===== config.mk =====
export PLATFORM = ihp-sg13g2
export DESIGN_NAME = uart_tx
export DESIGN_NICKNAME = d
export VERILOG_FILES = /design/src/rtl/uart_pkg.sv /design/src/rtl/uart_tx_parity_calc.sv /design/src/rtl/uart_tx.sv
export SDC_FILE = /design/constraint.sdc
export NUM_CORES = 1
export LEC_CHECK = 0
export BUFFER_PORTS_ARGS = -buffer_cell sg13g2_buf_2
export CAP_MARGIN = 40
export CORE_MARGIN = 22
export CORE_UTILIZATION = 25
export CTS_CLUSTER_DIAMETER = 150
export DETAILED_ROUTE_END_ITERATION = 6
export PLACE_DENSITY = 0.45
export RECOVER_POWER = 25
export SKIP_LAST_GASP = 1
export SYNTH_ARGS = -nofsm -noshare
export SYNTH_HDL_FRONTEND = slang
export SYNTH_SLANG_ARGS = --single-unit

===== constraint.sdc =====
create_clock -name clk -period 3.71 [get_ports clk]
set_input_delay 0.742 -clock clk [delete_from_list [all_inputs] [get_ports clk]]
set_output_delay 0.742 -clock clk [all_outputs]
set_load 0.01 [all_outputs]

===== src/rtl/uart_pkg.sv =====
// Shared UART definitions: TX state encoding, serial line levels and parity-type codes.
package uart_pkg;

  typedef enum logic [2:0] {
    IDLE   = 3'd0,
    START  = 3'd1,
    DATA   = 3'd2,
    PARITY = 3'd3,
    STOP   = 3'd4
  } tx_state_t;

  localparam logic LINE_IDLE = 1'b1;
  localparam logic START_BIT = 1'b0;
  localparam logic STOP_BIT  = 1'b1;

  localparam logic PAR_EVEN = 1'b0;
  localparam logic PAR_ODD  = 1'b1;

endpackage


===== src/rtl/uart_tx_parity_calc.sv =====
// Parity of a data word, even or odd, matching the uart_rx parity check.
// Latency: combinational. Backpressure: none.
module uart_tx_parity_calc
  import uart_pkg::*;
#(
  parameter int DATA_WIDTH = 8
) (
  input  logic [DATA_WIDTH-1:0] data,
  input  logic                  par_typ,
  output logic                  parity
);

  assign parity = (par_typ == PAR_ODD) ? ~^data : ^data;

endmodule


===== src/rtl/uart_tx.sv =====
// UART transmitter, one clk per serial bit: start, DATA_WIDTH bits LSB first, optional parity, stop.
// Latency: start bit on the edge after accept. Backpressure: data_valid ignored while busy, no queue.
module uart_tx
  import uart_pkg::*;
#(
  parameter int DATA_WIDTH = 8
) (
  input  logic                  clk,
  input  logic                  rst,
  input  logic [DATA_WIDTH-1:0] p_data,
  input  logic                  data_valid,
  input  logic                  par_en,
  input  logic                  par_typ,
  output logic                  tx_out,
  output logic                  busy
);

  localparam int CNT_W = $clog2(DATA_WIDTH) + 1;
  localparam logic [CNT_W-1:0] LAST_BIT = CNT_W'(DATA_WIDTH - 1);

  tx_state_t             state, state_n;
  logic [CNT_W-1:0]      bit_cnt, bit_cnt_n;
  logic [DATA_WIDTH-1:0] data_q;
  logic [DATA_WIDTH-1:0] data_shifted;
  logic                  par_en_q, par_typ_q;
  logic                  accept;
  logic                  parity;
  logic                  tx_n, busy_n;

  assign accept = (state == IDLE) && data_valid;

  uart_tx_parity_calc #(
    .DATA_WIDTH(DATA_WIDTH)
  ) u_parity (
    .data   (data_q),
    .par_typ(par_typ_q),
    .parity (parity)
  );

  always_comb begin
    state_n   = state;
    bit_cnt_n = bit_cnt;
    case (state)
      IDLE:   if (data_valid) state_n = START;
      START: begin
        state_n   = DATA;
        bit_cnt_n = '0;
      end
      DATA: begin
        if (bit_cnt == LAST_BIT) state_n = par_en_q ? PARITY : STOP;
        else                     bit_cnt_n = bit_cnt + 1'b1;
      end
      PARITY: state_n = STOP;
      STOP:   state_n = IDLE;
      default: state_n = IDLE;
    endcase
  end

  // Outputs are decoded from the next state so the pin and busy come straight from flops.
  always_comb begin
    data_shifted = data_q >> bit_cnt_n;
    tx_n         = LINE_IDLE;
    busy_n       = (state_n != IDLE);
    case (state_n)
      START:  tx_n = START_BIT;
      DATA:   tx_n = data_shifted[0];
      PARITY: tx_n = parity;
      STOP:   tx_n = STOP_BIT;
      default: tx_n = LINE_IDLE;
    endcase
  end

  always_ff @(posedge clk) begin
    if (rst) begin
      state     <= IDLE;
      bit_cnt   <= '0;
      data_q    <= '0;
      par_en_q  <= 1'b0;
      par_typ_q <= 1'b0;
      tx_out    <= LINE_IDLE;
      busy      <= 1'b0;
    end else begin
      state   <= state_n;
      bit_cnt <= bit_cnt_n;
      tx_out  <= tx_n;
      busy    <= busy_n;
      if (accept) begin
        data_q    <= p_data;
        par_en_q  <= par_en;
        par_typ_q <= par_typ;
      end
    end
  end

endmodule


Word level (Yosys, flattened, before mapping)
Cells that the tools add are included.
- bits in registers: 19
- bits of input ports: 13
- add/sub/neg operators: 1
- eq/ne operators: 7
- shift-type cells: 1
- mux-type cells: 8
- reductions and logical operators: 5
- operators by type and width (cell ; number):
    == test 3 x 2 -> 1 bit (second input constant) ; 4
    case mux 3 bit (4 select lines) ; 1
    2-to-1 mux 3 bit ; 3
    case mux 4 bit (2 select lines) ; 1
    XNOR reduction 8 bit ; 1
    parity 8 bit ; 1
    right shift 8 x 4 -> 1 bit ; 1
    == test 3 x 1 -> 1 bit (second input constant) ; 2
    adder 4 x 1 -> 4 bit (second input constant) ; 1
    == test 4 x 3 -> 1 bit (second input constant) ; 1
    2-to-1 mux 4 bit ; 1
    logical NOT 3 bit ; 1
    case mux 1 bit (3 select lines) ; 1
    nonzero test 3 bit ; 1
    logical AND 1 bit ; 1
    2-to-1 mux 1 bit ; 1

Longest topological paths before layout
Gate-level depths: netlist (run 1).
- depth in word-level cells: 5
- depth in mapped cells: 7
- mapped depth without buffers: 6

Hierarchy
From an unflattened synthesis (run 1), not the netlist that was laid out.
- cells, all modules: 122
- area total of the unflattened synthesis: 1954.0 µm²
- by module, submodules not included (module ; times used ; cells each ; area each (µm²) ; seq. area each (µm²)):
    uart_tx ; 1 ; 114 ; 1837.9 ; 930.8
    uart_tx_parity_calc ; 1 ; 8 ; 116.1 ; 0.0

Least setup slack after synthesis (run 1)
No wires, ideal clock.
- kind: reg-to-reg
- start: register state[1]
- end: register tx_out
- arrival: 1.224 ns
- required time: 3.593 ns
- setup slack: 2.369 ns
- cell stages (with the launch flop): 8
- cells stage by stage: dfrbpq_1 buf_16 nor2b_2 nand3_1 o21ai_1 mux2_2 a221oi_1 a21o_1
- word-level cells in the longest chain between the ends: 4
- RTL lines (element ; RTL line ; text):
    start: declaration ; uart_tx.sv:21 ; tx_state_t state, state_n;
    start signal: assignment ; uart_tx.sv:83 ; state <= state_n;
    == test 3 x 2 -> 1 bit, or another cell as far along ; uart_tx.sv:43 ; case (state)
    case mux 4 bit (2 select lines) or case mux 3 bit (4 select lines) (tied branches) ; uart_tx.sv:43 ;
    right shift 8 x 4 -> 1 bit, or another cell as far along ; uart_tx.sv:61 ; data_shifted = data_q >> bit_cnt_n;
    case mux 1 bit (3 select lines) * ; uart_tx.sv:64 ; case (state_n)
    end signal: assignment ; uart_tx.sv:85 ; tx_out <= tx_n;
    end: declaration ; uart_tx.sv:14 ; output logic tx_out,
Mark *: on every way between the ends. The rest lies on a longest branch, timed or not.
A chain may end at the register's enable or synchronous reset.

Final worst setup path (run 1)
- start: input port data_valid
- end: register par_typ_q
- word-level cells in the longest chain between the ends: 1
- RTL lines (element ; RTL line ; text):
    start: declaration ; uart_tx.sv:11 ; input logic data_valid,
    logical AND 1 bit ; uart_tx.sv:30 ; assign accept = (state == IDLE) && data_valid;
    end signal: assignment ; uart_tx.sv:90 ; par_typ_q <= par_typ;
    end: declaration ; uart_tx.sv:25 ; logic par_en_q, par_typ_q;
No other way between the ends.

==> impl_metrics.toml, run 1 <==
[status]
outcome = "complete, no violations"

[cts]
cts_max_level = 2
root_buffer = "buf_4"
clockBufferDepth = 2
ctsResizeCount = 0
cts_setup_buffers = 0
cts_tree = "done"
ctsHoldBuffers = 0
clk_latency_ns = 0.19
clk_pin_slew_ns = 0.04
numCtsBuffers = 5
clock_sinks = 19

[synthesis]
syn_area_per_cell_sq_um = 15.53
ys_seq_area_share_pct = 46.09
synth_xor_xnor_area_share_pct = 5.750
ys_seq_elements = 19
synthMuxAreaShare_pct = 3.864
synth_area_sq_um = 2019
synth_cell_types = 29
synth_area_leader_cell = "dfrbpq_1"
synth_comb_area_leader = "simple AND/OR/NAND/NOR gates"
synth-compound-area-share_pct = 16.35
synth_top_area_share_pct = 46.09
synth-simple-area-share_pct = 20.49
syn-instance-count = 130
ys_warn_count = 1
synth_area_leaders = "dfrbpq_1 46%, a21oi_1 8.1%, nand2_1 7.9%"

[power_and_ir_drop]
power_switching_uw = 79.27
ir_drop_mv = 1.147
p_sw_share_pct = 17.80
cellInternalPower_uw = 365.7
total_power_uw = 445.3
power_frac_seq_pct = 66.6
power-per-cell-area_nw_per_um2 = 192.8
power_frac_comb_pct = 11.8
p_clk_share_pct = 21.6
total_leakage_power_nw = 346.1

[min_path]
min-delay-start = "data_q[4]$_SDFFE_PP0P_"
hold_depth = 2
min_to = "data_q[4]$_SDFFE_PP0P_"
hp-class = "reg -> reg"

[layout]
diodes = 0
multiInputGateArea_sq_um = 927.2
area_growth_pct = 14.38
fillers = 550
register_area_sq_um = 930.8
fin_nets = 183
post-route-util_pct = 29.60
layout-drive-gt1-share_pct = 13.02

[sta]
fin_crit_ns = 1.450
slew_headroom_pct = 87.27
finalSetupViolCount = 0
rsz0062_at_grt = "false"
hold_viol_final = 0
fanout_violations = 0
tightestPinTransition_ns = 0.3192
skew_ns = 0.004010
hold_slack_ns = 0.3189
period_share_pct = 39.07
drv_slew = 0
fin_tns_setup_ns = 0
maxClockFrequency_mhz = 689.9

[placed_design]
portBuffers = 14
detailed_place_hpwl_um = 2795
finalWeightedCongestion = 0.4908

[grt]
grt_overflow_total = 0
grt_max_degree = 9
grt_pass1_vias = 984
antenna_found_initial = 0
grt_util_all_layers_pct = 2.944
grt_pass1_wl_um = 5695

[setup_path]
critPathRequiredTime_ns = 3.77
reg2reg_depth = 7
cp_max_fo = 8
start_kind = "primary input"
cp_slowest_stage_delay_ns = 0.25
worstReg2RegEnd = "tx_out$_SDFF_PP1_"
path_class = "in -> reg"
r2r_slack_ns = 2.29
worstSetupStartpoint = "data_valid"
crit_chain = "buf_2, inv_1, nor4_1, buf_1, nand2_1, a21oi_1"
crit_arrival_ns = 1.51
crit_slowest_cell = "nor4_1"
worstReg2RegStart = "state[2]$_SDFF_PP0_"
critPathCaptureType = "register"

[routing]
firstDrtPassIters = 4
wl_um = 3453
wl_per_cell_um = 20.43
drc = 0
vias_per_cell = 5.219
vias = 882
drt_iter0_drc = 13
ant_nets = 0

[floorplan]
start_util_pct = 25.88
fp.dieW_um = 133.9
taps = 0
row_count = 23
dieArea_sq_um = 17920
ios = 15
core-area_sq_um = 7804
die_y_um = 133.9

[flow_run]
drv_cap = 0
[logic make-up (layout without fill, tap and decap cells)]
family                 after synthesis  count (layout)
AND/OR/NAND/NOR                     48              48
AO/OA/AOI/OAI                       34              34
flip-flops                          19              19
buffers and inverters               17              38
XOR/XNOR                             8               8
multiplexers                         3               3
other                                1              19
[stage by stage]
stage	setup WS (ns)	cells	area, sq um
CTS	2.265	169	2322
detailed placement	2.144	163	2244
finish	2.260	169	2310
global placement	2.174	163	2244
global route	2.143	169	2310
floorplan	2.369	148	2150
[metal layers]
metal | routed length [um] | up-vias | part of all wire, % | track usage [%]
Metal1 | - | 513 | - | -
Metal2 | 1944 | 365 | 56 | 7.004
Metal3 | 1497 | 4 | 43 | 5.009
Metal4 | 10 | 0 | 0.29 | 0
Metal5 | 0 | - | 0 | 0
[power groups by stage]
stage	clock network [mW]	logic, mW	registers (mW)
after detailed placement	0	0.0538	0.300
after CTS	0.102	0.0540	0.297
after floorplan	0	0.0425	0.298
final	0.0962	0.0525	0.297
after global placement	0	0.0531	0.300
after global routing	0.111	0.0594	0.297
[state kept, by name (all words and copies together) (netlist names)]
register / count
data_q: 8
bit_cnt: 4
state: 3
busy: 1
par_en_q: 1
par_typ_q: 1
tx_out: 1
[worst max-delay path, delay by kind of cell]
family | cells | cell delay [ns]
AOI/OAI and AO/OA | 1 | 0.07
buffers and inverters | 3 | 0.35
and+or+nand+nor | 2 | 0.34
[placed cells by master, fill, tap and decap left out, types with 3 or more instances in the layout]
| cell | Yosys | final |
|---|---|---|
| dfrbpq_1 | 19 | 19 |
| buf_1 | 4 | 8 |
| nand2_1 | 22 | 22 |
| o21ai_1 | 10 | 10 |
| inv_1 | 11 | 12 |
| a21oi_1 | 18 | 18 |
| or2_1 | 3 | 3 |
| buf_2 | 1 | 13 |
| nand3_1 | 4 | 4 |
| nand2b_1 | 3 | 3 |
| nor2_1 | 4 | 4 |
| buf_4 | 0 | 5 |
| xnor2_1 | 7 | 7 |
| tiehi | 1 | 19 |
[cell type report]
type	count	area share, %
flip-flops and latches	19	40.30
multi-input cells	93	40.14
repair buffers	21	7.620
tie cells	19	5.970
clock buffers	5	3.142
inverters	11	2.592
clock inverters	1	0.2357
[how the worst max path moves through the flow]
stage,end,slack [ns],cells after the start
floorplan,tx_out$_SDFF_PP1_,2.37,7
global placement,data_q[6]$_SDFFE_PP0P_,2.17,6
detailed placement,par_typ_q$_SDFFE_PP0P_,2.14,6
CTS,tx_out$_SDFF_PP1_,2.26,7
global route,par_typ_q$_SDFFE_PP0P_,2.14,6
finish,par_typ_q$_SDFFE_PP0P_,2.26,6
[Yosys cell counts]
cell	instances
xor2_1	1
nand3_1	4
nor2b_2	1
buf_16	1
nor2b_1	2
nand2_1	22
and2_1	2
nand2b_1	3
a21o_1	2
inv_1	11
nor2_1	4
a21oi_1	18
mux2_2	2
nand4_1	1
xnor2_1	7
buf_2	1
a22oi_1	2
dfrbpq_1	19
nor2_2	1
nor4_1	1
a221oi_1	2
nor4_2	1
and3_1	1
buf_1	4
nor3_1	2
or2_1	3
o21ai_1	10
mux4_1	1
tiehi	1
Note: power is estimated with default switching activity, not from simulation.
==> run 2: changes to the inputs <==
Settings changed: ABC_AREA from default to 1, PLACE_DENSITY 0.45 to 0.47.
Clock period 3.71 ns to 1.3 ns, I/O delays scaled along.
==> run 2 against run 1 <==
Sequential cell count unchanged. Sequential power grew to 2.9 times the previous value. Synthesized cell count down 3.1%. Clock power rose to 2.9 times the previous value. Design area shrank 4.8%. Total power grew to 2.9 times the previous value. Utilization is 1.2 points higher. Non-clock buffer count down 3. Critical path type is now reg -> reg.
==> impl_metrics.toml, run 2 <==
[synthesis]
synth_area_leaders = "dfrbpq_1 50%, nand3_1 8.8%, a21oi_1 6.8%"
yosysMostFrequentCell = "dfrbpq_1"
ys_warn_count = 1
synth_top_area_share_pct = 50.05
syn_area_per_cell_sq_um = 14.76
synth_cell_types = 21
synth_area_sq_um = 1860
synth_area_leader_cell = "dfrbpq_1"
ys.flop_type = "dfrbpq_1"
ys_top_cells_by_count = "19 x dfrbpq_1, 18 x nand3_1, 17 x inv_1"
ys_seq_elements = 19
ys_seq_area_share_pct = 50.05
syn-instance-count = 126

[power_and_ir_drop]
power-per-cell-area_nw_per_um2 = 592.3
total_leakage_power_nw = 312.2
ir_drop_mv = 3.115

[cts]
ctsResizeCount = 0
clockBufferDepth = 2
cts_tree = "done"
clk_pin_slew_ns = 0.04
cts_setup_buffers = 0
root_buffer = "buf_4"
numCtsBuffers = 5
cts_max_level = 2
ctsHoldBuffers = 0
clock_sinks = 19
clk_latency_ns = 0.19

[layout]
diodes = 0
largest-register = "data_q"
post-route-util_pct = 30.78
instances_no_fill = 165
fin_area_sq_um = 2199
fin_nets = 179
top_regs = "data_q: 8 flops, bit_cnt: 4 flops, state: 3 flops"
largest_reg_flops = 8
layout-drive-gt1-share_pct = 14.55
final_cell_mix = "19 x dfrbpq_1, 19 x tiehi, 18 x inv_1, 18 x nand3_1, 14 x a21oi_1"
area_growth_pct = 18.24

[setup_path]
critPathRequiredTime_ns = 1.37
critPathCaptureType = "register"
crit_path_frequent_cell = "nand3_1"
reg2reg_depth = 10
cp_slowest_stage_delay_ns = 0.21
r2r_slack_ns = 0.17
crit_chain = "inv_4, nand3_1, inv_2, nand3_1, nand2_1, inv_1, nand3_1, nand3_1, nand3_1, nand2_1"
start_kind = "register"
crit_slowest_cell = "dfrbpq_1"
crit_arrival_ns = 1.21
worstSetupStartpoint = "state[0]$_SDFF_PP0_"
worstReg2RegStart = "state[0]$_SDFF_PP0_"
cp_max_fo = 5
crit_end = "tx_out$_SDFF_PP1_"
worstReg2RegEnd = "tx_out$_SDFF_PP1_"
path_class = "reg -> reg"

[sta]
rsz0062_at_grt = "false"
maxClockFrequency_mhz = 881.4
drv_slew = 0
fanout_violations = 0
hold_viol_final = 0
fin_tns_setup_ns = 0
worst_slack_ns = 0.1655
skew_ns = 0.005607
fin_crit_ns = 1.135
period_share_pct = 87.27
tightestPinTransition_ns = 0.3072
slew_headroom_pct = 87.75
finalSetupViolCount = 0

[grt]
grt_pass1_wl_um = 5191
grt_overflow_total = 0
antenna_found_initial = 0
grt_pass1_vias = 871
grt_util_all_layers_pct = 2.801
grt_max_degree = 9

[routing]
drc = 0
firstDrtPassIters = 4
vias = 837
vias_per_cell = 5.073
wl_um = 3232
drt_iter0_drc = 49
ant_nets = 0
wl_per_cell_um = 19.59

[placed_design]
dp_slack_ns = 0.1869
detailed_place_hpwl_um = 2632
finalWeightedCongestion = 0.4944
dpl_cell_area_sq_um = 2125
dp_cells = 159
portBuffers = 14

[floorplan]
start_util_pct = 26.03
core-area_sq_um = 7145
fp.dieW_um = 130.3
dieArea_sq_um = 16970
row_count = 22
taps = 0
die_y_um = 130.3
ios = 15

[status]
outcome = "complete, no violations"

[min_path]
hp-class = "in -> reg"

[flow_run]
drv_cap = 0
run 2: changes by cell type in the layout (fill, tap and decap cells not counted), moves of 3 or more:
| cell | before | now |
|---|---|---|
| or2_1 | 3 | 0 |
| a21oi_1 | 18 | 14 |
| nand2_2 | 0 | 3 |
| inv_1 | 12 | 18 |
| nand3_1 | 4 | 18 |
| nand2_1 | 22 | 12 |
run 2: per-layer routing:
layer	vias up	track usage, %	wire [um]
Metal1	489	-	-
Metal2	342	6.827	1818
Metal3	6	4.633	1398
Metal4	0	0	15
Metal5	-	0	0
run 2: area by class of cell:
type | instances | area (sq um)
timing repair buffer | 18 | 152.4
inverter | 20 | 121.6
fill | 501 | 4946
clock buffer | 5 | 72.58
clock inverter | 1 | 5.443
multi-input combinational | 83 | 778.4
tie | 19 | 137.9
sequential | 19 | 930.8
run 2: how the worst min path moves through the flow:
stage	start	end	slack [ns]	depth (start not counted)
5_1_grt	rst	bit_cnt[0]$_SDFF_PP0_	0.23	2
3_3_place_gp	state[1]$_SDFF_PP0_	state[2]$_SDFF_PP0_	0.29	2
3_5_place_dp	par_typ_q$_SDFFE_PP0P_	par_typ_q$_SDFFE_PP0P_	0.29	2
2_1_floorplan	par_typ_q$_SDFFE_PP0P_	par_typ_q$_SDFFE_PP0P_	0.27	2
6_report	rst	bit_cnt[0]$_SDFF_PP0_	0.24	2
4_1_cts	rst	bit_cnt[0]$_SDFF_PP0_	0.23	2
run 2: critical path, delay by kind of cell (launching register included):
kind,cells,cell delay (ns)
flops,1,0.21
buf+inv,3,0.22
simple gates,7,0.58
run 2: stage by stage:
stage                     hold WS (ns)  power, mW
after floorplan                 0.2737     0.9836
after global placement          0.2935      1.030
after detailed placement        0.2889      1.033
after CTS                       0.2293      1.316
after global routing            0.2343      1.359
final                           0.2369      1.303
run 2: kinds of logic (layout without fill, tap and decap cells):
kind of cell / count (synthesis) / in the layout / synth area share, %
AND/OR/NAND/NOR: 47 / 47 / 21.66
AO/OA/AOI/OAI: 28 / 28 / 13.95
flip-flops: 19 / 19 / 50.05
other: 1 / 19 / 0.3903
XOR/XNOR: 8 / 8 / 6.244
buffers and inverters: 23 / 44 / 7.707
run 2: where the power goes:
group	internal [mW]	switching, mW
Clock	0.144	0.138
Combinational	0.0711	0.0970
Sequential	0.839	0.0137
==> run 3: changes to the inputs <==
Settings changed: CORE_ASPECT_RATIO from default to 0.6.
==> run 3 against run 2 <==
Die area grew 1.5%. Cell count unchanged. Setup slack better by 0.018 ns. Non-clock buffer count unchanged. Clock skew decreased by 0.0026 ns. Design area stayed put. Worst hold slack gained 0.0077 ns. Critical endpoint unchanged. Largest cell class unchanged. Largest power group unchanged. Highest routed layer unchanged.
==> impl_metrics.toml, run 3 (synthesized netlist as in run 2, its figures left out) <==
[status]
outcome = "complete, no violations"

[routing]
vias = 850
metal4WireLength_um = 28
vias_per_cell = 5.152
route.metal3.wl_um = 1786
wl_per_cell_um = 20.58
wl_um = 3395
firstDrtPassIters = 4
wl_metal2_um = 1581
drc = 0
drt_iter0_drc = 23
ant_nets = 0

[min_path]
hp-class = "in -> reg"

[placed_design]
portBuffers = 14
dpl_cell_area_sq_um = 2125
detailed_place_hpwl_um = 2828
dp_cells = 159
finalWeightedCongestion = 0.4865

[layout]
fillers = 488
register_area_sq_um = 930.8
layout-drive-gt1-share_pct = 14.55
instances_no_fill = 165
top_regs = "data_q: 8 flops, bit_cnt: 4 flops, state: 3 flops"
fin_nets = 179
diodes = 0
largest-register = "data_q"
area_growth_pct = 18.24
multiInputGateArea_sq_um = 778.4
fin_area_sq_um = 2199
largest_reg_flops = 8
post-route-util_pct = 30.86
final_cell_mix = "19 x dfrbpq_1, 19 x tiehi, 18 x inv_1, 18 x nand3_1, 14 x a21oi_1"

[cts]
ctsHoldBuffers = 0
root_buffer = "buf_4"
numCtsBuffers = 5
clk_latency_ns = 0.19
clock_sinks = 19
cts_tree = "done"
ctsResizeCount = 0
clockBufferDepth = 2
cts_setup_buffers = 0
clk_pin_slew_ns = 0.04
cts_max_level = 2

[grt]
grt_pass1_vias = 924
grt_pass1_wl_um = 5652
grt_util_all_layers_pct = 3.075
grt_max_degree = 9
antenna_found_initial = 0
grt_overflow_total = 0

[floorplan]
dieArea_sq_um = 17210
start_util_pct = 26.10
fp.dieW_um = 155.4
core-area_sq_um = 7125
row_count = 17
ios = 15
die_y_um = 110.8
taps = 0

[flow_run]
drv_cap = 0

[sta]
rsz0062_at_grt = "false"
skew_ns = 0.003012
fin_tns_setup_ns = 0
period_share_pct = 85.91
slew_headroom_pct = 88.01
finalSetupViolCount = 0
tightestPinTransition_ns = 0.3007
fanout_violations = 0
maxClockFrequency_mhz = 895.4
fin_crit_ns = 1.117
drv_slew = 0
hold_viol_final = 0

[power_and_ir_drop]
ir_drop_mv = 3.976
total_leakage_power_nw = 313.0
total_power_mw = 1.304
power-per-cell-area_nw_per_um2 = 592.9

[setup_path]
start_kind = "register"
path_class = "reg -> reg"
critPathCaptureType = "register"
critPathRequiredTime_ns = 1.37
crit_arrival_ns = 1.19
cp_max_fo = 6
## run 3: final timing paths
check                                         start               endpoint  slack (ns)  cells after the start
worst max register to register  state[0]$_SDFF_PP0_      tx_out$_SDFF_PP1_        0.18                      9
worst max-delay path            state[0]$_SDFF_PP0_      tx_out$_SDFF_PP1_        0.18                      9
worst min register to register  state[1]$_SDFF_PP0_    state[2]$_SDFF_PP0_        0.31                      2
worst min-delay path                            rst  bit_cnt[0]$_SDFF_PP0_        0.24                      2
## run 3: power by group
part	switching (mW)	internal (mW)
registers	0.0138	0.839
logic	0.100	0.0711
clock network	0.136	0.144
total	0.250	1.05
## run 3: worst max-delay path, cell delays in order (launching register included)
cell and delay [ns]:
dfrbpq_1 0.21, inv_4 0.04, nand3_1 0.18, nand3_1 0.19, nand2_2 0.10, nand2_1 0.05
nand3_1 0.07, nand3_1 0.05, nand3_1 0.08, nand2_1 0.04
## run 3: layout make-up
type                       count  share of cell area [%]
clock buffer                   5                   3.300
clock inverter                 1                  0.2475
inverter                      20                   5.528
multi-input combinational     83                   35.40
sequential                    19                   42.33
tie                           19                   6.271
timing repair buffer          18                   6.931
## run 3: stage by stage
stage	setup WS, ns	hold WS [ns]
2_1_floorplan	0.3281	0.2737
3_3_place_gp	0.1844	0.2906
3_5_place_dp	0.1727	0.3031
4_1_cts	0.1636	0.2372
5_1_grt	0.03183	0.2359
6_report	0.1832	0.2447
## run 3: layer usage
layer	share of wire (%)	GRT usage (%)	vias to the layer above
Metal4	0.82	0	0
Metal3	53	5.628	4
Metal2	47	6.786	364
Metal5	0	0	-
Metal1	-	-	482
